<file path="config.mk">
export PLATFORM = ihp-sg13g2
export DESIGN_NAME = pll_lock_detect
export DESIGN_NICKNAME = d
export VERILOG_FILES = /design/src/rtl/pll_lock_detect_pkg.sv /design/src/rtl/pll_lock_detect_meter.sv /design/src/rtl/pll_lock_detect.sv
export SDC_FILE = /design/constraint.sdc
export NUM_CORES = 1
export LEC_CHECK = 0
export ABC_AREA = 1
export BUFFER_PORTS_ARGS = -buffer_cell sg13g2_buf_2
export CAP_MARGIN = 20
export CORE_ASPECT_RATIO = 1.2
export CORE_MARGIN = 20
export CORE_UTILIZATION = 30
export CTS_CLUSTER_SIZE = 8
export DETAILED_ROUTE_END_ITERATION = 12
export RECOVER_POWER = 25
export SYNTH_ARGS = -nofsm -noshare
export SYNTH_HDL_FRONTEND = slang
export SYNTH_HIERARCHICAL = 1
export SYNTH_SLANG_ARGS = --single-unit
</file>
<file path="constraint.sdc">
create_clock -name clk_50 -period 2.5 [get_ports clk_50]
set_input_delay 0.125 -clock clk_50 [delete_from_list [all_inputs] [get_ports clk_50]]
set_output_delay 0.125 -clock clk_50 [all_outputs]
set_load 0.05 [all_outputs]
</file>
<file path="src/rtl/pll_lock_detect_pkg.sv">
// Shared constants and helpers for the PLL lock detector and its period meters.
// The PLL core and the display path use the same period width and defaults.
package pll_lock_detect_pkg;

    localparam int unsigned PERIOD_W = 16;

    typedef logic [PERIOD_W-1:0] period_t;

    localparam period_t     PERIOD_SAT     = '1;
    localparam int unsigned DEF_TOL        = 4;
    localparam int unsigned DEF_LOCK_COUNT = 8;
    localparam period_t     DEF_TIMEOUT    = 16'd65000;

    typedef enum logic [1:0] {
        CMP_NONE,
        CMP_GOOD,
        CMP_BAD
    } cmp_t;

    function automatic period_t sat_inc(input period_t v);
        return (v == PERIOD_SAT) ? PERIOD_SAT : v + 1'b1;
    endfunction

    // Magnitude of a 17-bit signed difference of two periods.
    function automatic logic [PERIOD_W:0] abs_diff(input period_t a, input period_t b);
        logic signed [PERIOD_W:0] d;
        d = $signed({1'b0, a}) - $signed({1'b0, b});
        return d[PERIOD_W] ? $unsigned(-d) : $unsigned(d);
    endfunction

endpackage

</file>
<file path="src/rtl/pll_lock_detect_meter.sv">
// Edge-to-edge period meter: counts clk_50 cycles between rising edges of `in`.
// The first rising edge after reset only arms the meter.
module edge_period_meter
    import pll_lock_detect_pkg::*;
(
    input  logic                clk_50,
    input  logic                rst,
    input  logic                in,
    output logic [PERIOD_W-1:0] period,
    output logic                valid,
    output logic [PERIOD_W-1:0] cnt
);

    logic r_prev;
    logic r_armed;
    logic w_edge;

    assign w_edge = in & ~r_prev;

    always_ff @(posedge clk_50 or posedge rst) begin
        if (rst) begin
            r_prev  <= 1'b1;   // a level already high at reset release is not an edge
            r_armed <= 1'b0;
            period  <= '0;
            valid   <= 1'b0;
            cnt     <= '0;
        end else begin
            r_prev <= in;
            valid  <= 1'b0;
            if (w_edge) begin
                if (r_armed) begin
                    period <= sat_inc(cnt);
                    valid  <= 1'b1;
                end
                cnt     <= '0;
                r_armed <= 1'b1;
            end else begin
                cnt <= sat_inc(cnt);
            end
        end
    end

endmodule

</file>
<file path="src/rtl/pll_lock_detect.sv">
// PLL lock detector: compares fb and vco periods on every fb measurement,
// counts consecutive good comparisons into `locked`, and flags loss of feedback.
module pll_lock_detect
    import pll_lock_detect_pkg::*;
#(
    parameter int unsigned TOL        = DEF_TOL,
    parameter int unsigned LOCK_COUNT = DEF_LOCK_COUNT,
    parameter logic [15:0] TIMEOUT    = DEF_TIMEOUT
) (
    input  logic        clk_50,
    input  logic        rst,
    input  logic        vco,
    input  logic        fb,
    output logic [15:0] fb_period,
    output logic [15:0] vco_period,
    output logic        fb_valid,
    output logic [7:0]  good_ctr,
    output logic        locked,
    output logic        fb_lost
);

    localparam logic [7:0]        LOCK_CNT8 = 8'(LOCK_COUNT);
    localparam logic [PERIOD_W:0] TOL17     = 17'(TOL);

    logic          w_vco_valid;
    logic [15:0]   w_vco_cnt_unused;
    logic [15:0]   w_fb_cnt;
    logic          r_vco_seen;
    logic          r_fb_prev;
    logic          w_fb_edge;
    logic          w_timeout;
    logic          w_seen;
    logic [7:0]    w_good_next;
    cmp_t          w_cmp;

    edge_period_meter u_vco_meter (
        .clk_50 (clk_50),
        .rst    (rst),
        .in     (vco),
        .period (vco_period),
        .valid  (w_vco_valid),
        .cnt    (w_vco_cnt_unused)
    );

    edge_period_meter u_fb_meter (
        .clk_50 (clk_50),
        .rst    (rst),
        .in     (fb),
        .period (fb_period),
        .valid  (fb_valid),
        .cnt    (w_fb_cnt)
    );

    // Local copy of the fb edge so fb_lost clears in the same update as the meter's cnt.
    assign w_fb_edge = fb & ~r_fb_prev;
    assign w_timeout = (w_fb_cnt >= TIMEOUT);
    // A vco measurement landing in the same cycle as fb_valid already counts as seen.
    assign w_seen    = r_vco_seen | w_vco_valid;

    always_comb begin
        w_good_next = (good_ctr >= LOCK_CNT8) ? LOCK_CNT8 : good_ctr + 8'd1;
        w_cmp       = CMP_NONE;
        if (fb_valid) begin
            if (w_seen && (fb_period != PERIOD_SAT) && (vco_period != PERIOD_SAT) &&
                (abs_diff(fb_period, vco_period) <= TOL17)) begin
                w_cmp = CMP_GOOD;
            end else begin
                w_cmp = CMP_BAD;
            end
        end
    end

    always_ff @(posedge clk_50 or posedge rst) begin
        if (rst) begin
            r_vco_seen <= 1'b0;
            r_fb_prev  <= 1'b1;
            good_ctr   <= '0;
            locked     <= 1'b0;
            fb_lost    <= 1'b0;
        end else begin
            r_fb_prev <= fb;
            if (w_vco_valid) begin
                r_vco_seen <= 1'b1;
            end

            if (w_fb_edge) begin
                fb_lost <= 1'b0;
            end else if (w_timeout) begin
                fb_lost <= 1'b1;
            end

            if (w_timeout) begin
                good_ctr <= '0;
                locked   <= 1'b0;
            end else begin
                case (w_cmp)
                    CMP_GOOD: begin
                        good_ctr <= w_good_next;
                        locked   <= (w_good_next == LOCK_CNT8);
                    end
                    CMP_BAD: begin
                        good_ctr <= '0;
                        locked   <= 1'b0;
                    end
                    default: ;
                endcase
            end
        end
    end

endmodule

</file>
==> run summary <==
Wire per inst - 23.2 microns
Max-slew headroom - 85.9%
CP Launch Type - flop
Drt pass-1 iters - 4
Max-fanout violation count - 1
Clock skew - 0.00556 ns
Sequential share of power - 41.1%
Root Buffer Master - buf_8
Antenna diode count - 0
Slowest-stage cell, CP - dfrbpq_1
Max cap viols - 0
DRC - 0
Seq cells post-synth - 77
Largest family of logic cells by synthesized area - simple AND/OR/NAND/NOR gates
Fmax - 452 MHz
Post-synthesis compound-gate area fraction - 6.96%
Chip Width - 192 microns
Worst hold path class - input pin to asynchronous set/reset pin
Core area - 26900 sq um
Vias in the first global route - 3854
Clock network fraction of design power - 30.3%
Post-route antenna net violation count - 0
Nets - 683
Clk slew on worst S/H paths - 0.03 ns
Vias per std cell - 5.70
Max FO, Critical Path - 5
Synth top cells by count - nand2_1 (187), dfrbpq_1 (77), inv_1 (61)
Area Overhead vs Synth - 14.8%
CTS Sinks - 77
Status - complete, but fails checks
Hpwl dp - 12600 microns
H-tree lvl count - 4
Largest net degree at the start of global routing - 17
Final Hold Viols - 0
Syn avg cell area - 14.0 sq um
Post-layout min period - 2.21 ns
Wl on Metal2 - 8900 microns
Routed length on Metal4 - 761 microns
CP endpoint kind - flop
RSZ-0062 raised after global routing - false
Synthesized area - 8340 sq um
DR top layer - Metal5
Setup CP Type - flop to flop
Synth warnings - 5
Arrival time worst endpoint - 2.39 ns
Gpl congestion - 0.475
Initial drt markers - 147
Worst-Margin Slew - 0.354 ns
Initial Utilization - 31.0%
Yosys top cell by area - dfrbpq_1
Top-area cell type share of the netlist area - 45.2%
Worst path cell trace - inv_1, nand2_2, nand2_2, nand3_1, nand3_1, nand3_1, nand3_1, nand2_1, nand3_1, nand2_1, nand3_1, nand2_1, nand3_1, nand2_1, nand2_1, xor2_1, nand2_1, nand2_1, nand2_1, nor2_2, nand2_2, nor2_2, nand2_1, a21oi_2
TritonCTS buffer count - 17
Wirelength, routed - 15800 microns
Metal3 wire len - 6090 microns
Main synth FF type - dfrbpq_1
Number of cells on the critical path - 24
Required @ worst endpoint - 2.68 ns
Vert. Die Dim - 223 microns
# rows - 47
Overall Global Routing Usage - 5.17%
CP bufs+invs - 1
Fin. max-slew vios - 0
Die area - 42800 sq um
Tap Cells - 0
Cell internal pwr - 3.24 mW
Failing checks - fanout limit
I/O Pins - 47
Ratio of final minimum period to clock period - 88.5%
Share of cells above drive strength 1 - 14.7%
R2r worst-path depth - 24
Comb pwr share - 28.6%
Worst hold slack - 0.177 ns
Worst skew pair latency - 0.29 ns
Pwr Density - 469 nW/um^2
Max incr delay on CP - 0.23 ns
Count leader, synth - nand2_1
Grt ovf - 0
Cell mode on critical path - nand2_1
XOR/XNOR Fraction of Synth Area - 7.13%
Setup Viol. Count Final - 0
Simple-Gate Fraction of Synth Area - 33.9%
Seq/Total Area, Yosys - 45.2%
CP top delay family - simple AND/OR/NAND/NOR gates
Final core utilization - 35.6%
First-pass GRT wire length - 24900 microns
DR vias - 3879
IO buf count - 42
Top post-synthesis cells by area - dfrbpq_1 (45%), nand2_1 (16%), xnor2_1 (6.3%), a21oi_1 (5.0%), inv_1 (4.0%)
Leak - 1130 nW
CTS tree - built
VDD IR-drop max - 20.8 mV
Initial antenna violation count - 0
Post-synth cell types - 32
Cells after Synth - 597
Post-CTS Setup Inserts - 0
Clock buffer depth - 2
Post-synthesis mux area share - 0%
Switching share of total power - 28.0%
Setup TNS - 0 ns
Switching power total - 1.26 mW
==> state kept, by name (all words and copies together) (netlist names) <==
register	count
fb_lost	1
good_ctr	4
r_fb_prev	1
r_vco_seen	1
u_fb_meter/cnt	16
u_fb_meter/period	16
u_fb_meter/r_armed	1
u_fb_meter/r_prev	1
u_fb_meter/valid	1
u_vco_meter/cnt	16
u_vco_meter/period	16
u_vco_meter/r_armed	1
u_vco_meter/r_prev	1
u_vco_meter/valid	1
==> path summary, 6_finish.rpt <==
kind                                             startpoint                           endpoint  slack [ns]
max reg2reg                u_fb_meter/period[1]$_DFFE_PP0P_            good_ctr[3]$_DFFE_PP0P_        0.29
min in group clk_50                     r_fb_prev$_DFF_PP1_                fb_lost$_DFFE_PP0P_        0.26
max in group asynchronous                               rst  u_fb_meter/period[15]$_DFFE_PP0P_        1.54
min                                                     rst        u_fb_meter/cnt[4]$_DFF_PP0_        0.18
max                        u_fb_meter/period[1]$_DFFE_PP0P_            good_ctr[3]$_DFFE_PP0P_        0.29
min reg2reg                             r_fb_prev$_DFF_PP1_                fb_lost$_DFFE_PP0P_        0.26
==> repair_timing <==
action	CTS	global route
setup endpoints to repair	0	4
hold buffers	2	0
gates resized for setup	0	1
hold endpoints to repair	4	0
==> kinds of logic (layout without fill, tap and decap cells) <==
| kind of cell | Yosys count | count (layout) |
|---|---|---|
| xor+xnor | 41 | 41 |
| buf+inv | 81 | 161 |
| simple gates | 336 | 336 |
| other cells | 1 | 4 |
| compound gates | 61 | 61 |
| flops | 77 | 77 |
==> per-layer routing <==
metal	GRT usage (%)	vias to the layer above
Metal5	0	-
Metal4	0.380	2
Metal1	-	2112
Metal2	14.0	1694
Metal3	7.16	71
==> placed cells by master (no fill, tap or decap), types with 3 or more instances in the layout <==
cell type,count
nor3_2,6
inv_1,64
nand2_2,21
buf_1,33
buf_2,43
o21ai_1,5
nand3_1,30
xor2_1,5
xnor2_1,36
a21oi_1,46
and3_1,3
dfrbpq_1,77
a22oi_1,7
and2_1,3
nand4_1,15
nand3b_1,3
nor2_2,7
nor2b_1,7
nor2_1,22
tielo,4
buf_16,16
nand2_1,187
nand2b_1,26
==> worst register-to-register path: stages, from the launching register on <==
cell and delay, ns:
dfrbpq_1 0.23, inv_1 0.06, nand2_2 0.04, nand2_2 0.06, nand3_1 0.06, nand3_1 0.12, nand3_1 0.08, nand3_1 0.11
nand2_1 0.07, nand3_1 0.10, nand2_1 0.08, nand3_1 0.10, nand2_1 0.07, nand3_1 0.10, nand2_1 0.07, nand2_1 0.09
xor2_1 0.13, nand2_1 0.07, nand2_1 0.05, nand2_1 0.06, nor2_2 0.07, nand2_2 0.05, nor2_2 0.09, nand2_1 0.08
a21oi_2 0.06
==> power groups by stage <==
stage / logic (mW) / registers (mW) / clock network, mW
2_1_floorplan: 0.984 / 1.93 / 0
3_3_place_gp: 1.28 / 1.87 / 0
3_5_place_dp: 1.29 / 1.87 / 0
4_1_cts: 1.30 / 1.85 / 1.38
5_1_grt: 1.44 / 1.86 / 1.43
6_report: 1.29 / 1.85 / 1.36
==> layout make-up <==
type	instances	area (sq um)
Clock buffer	17	749
Clock inverter	3	16.3
Fill cell	1803	17400
Inverter	63	347
Multi-Input combinational cell	438	4010
Sequential cell	77	3770
Tie cell	4	29.0
Timing Repair Buffer	78	662
==> metrics by stage <==
stage	power [mW]	area [sq um]	std cells	setup slack, ns
5_1_grt	4.73	9580	680	0.0199
6_report	4.50	9580	680	0.287
2_1_floorplan	2.92	8370	600	0.371
3_3_place_gp	3.15	8790	658	0.313
3_5_place_dp	3.16	8790	658	0.245
4_1_cts	4.53	9590	680	0.261
(Power assumes the default switching activity.)
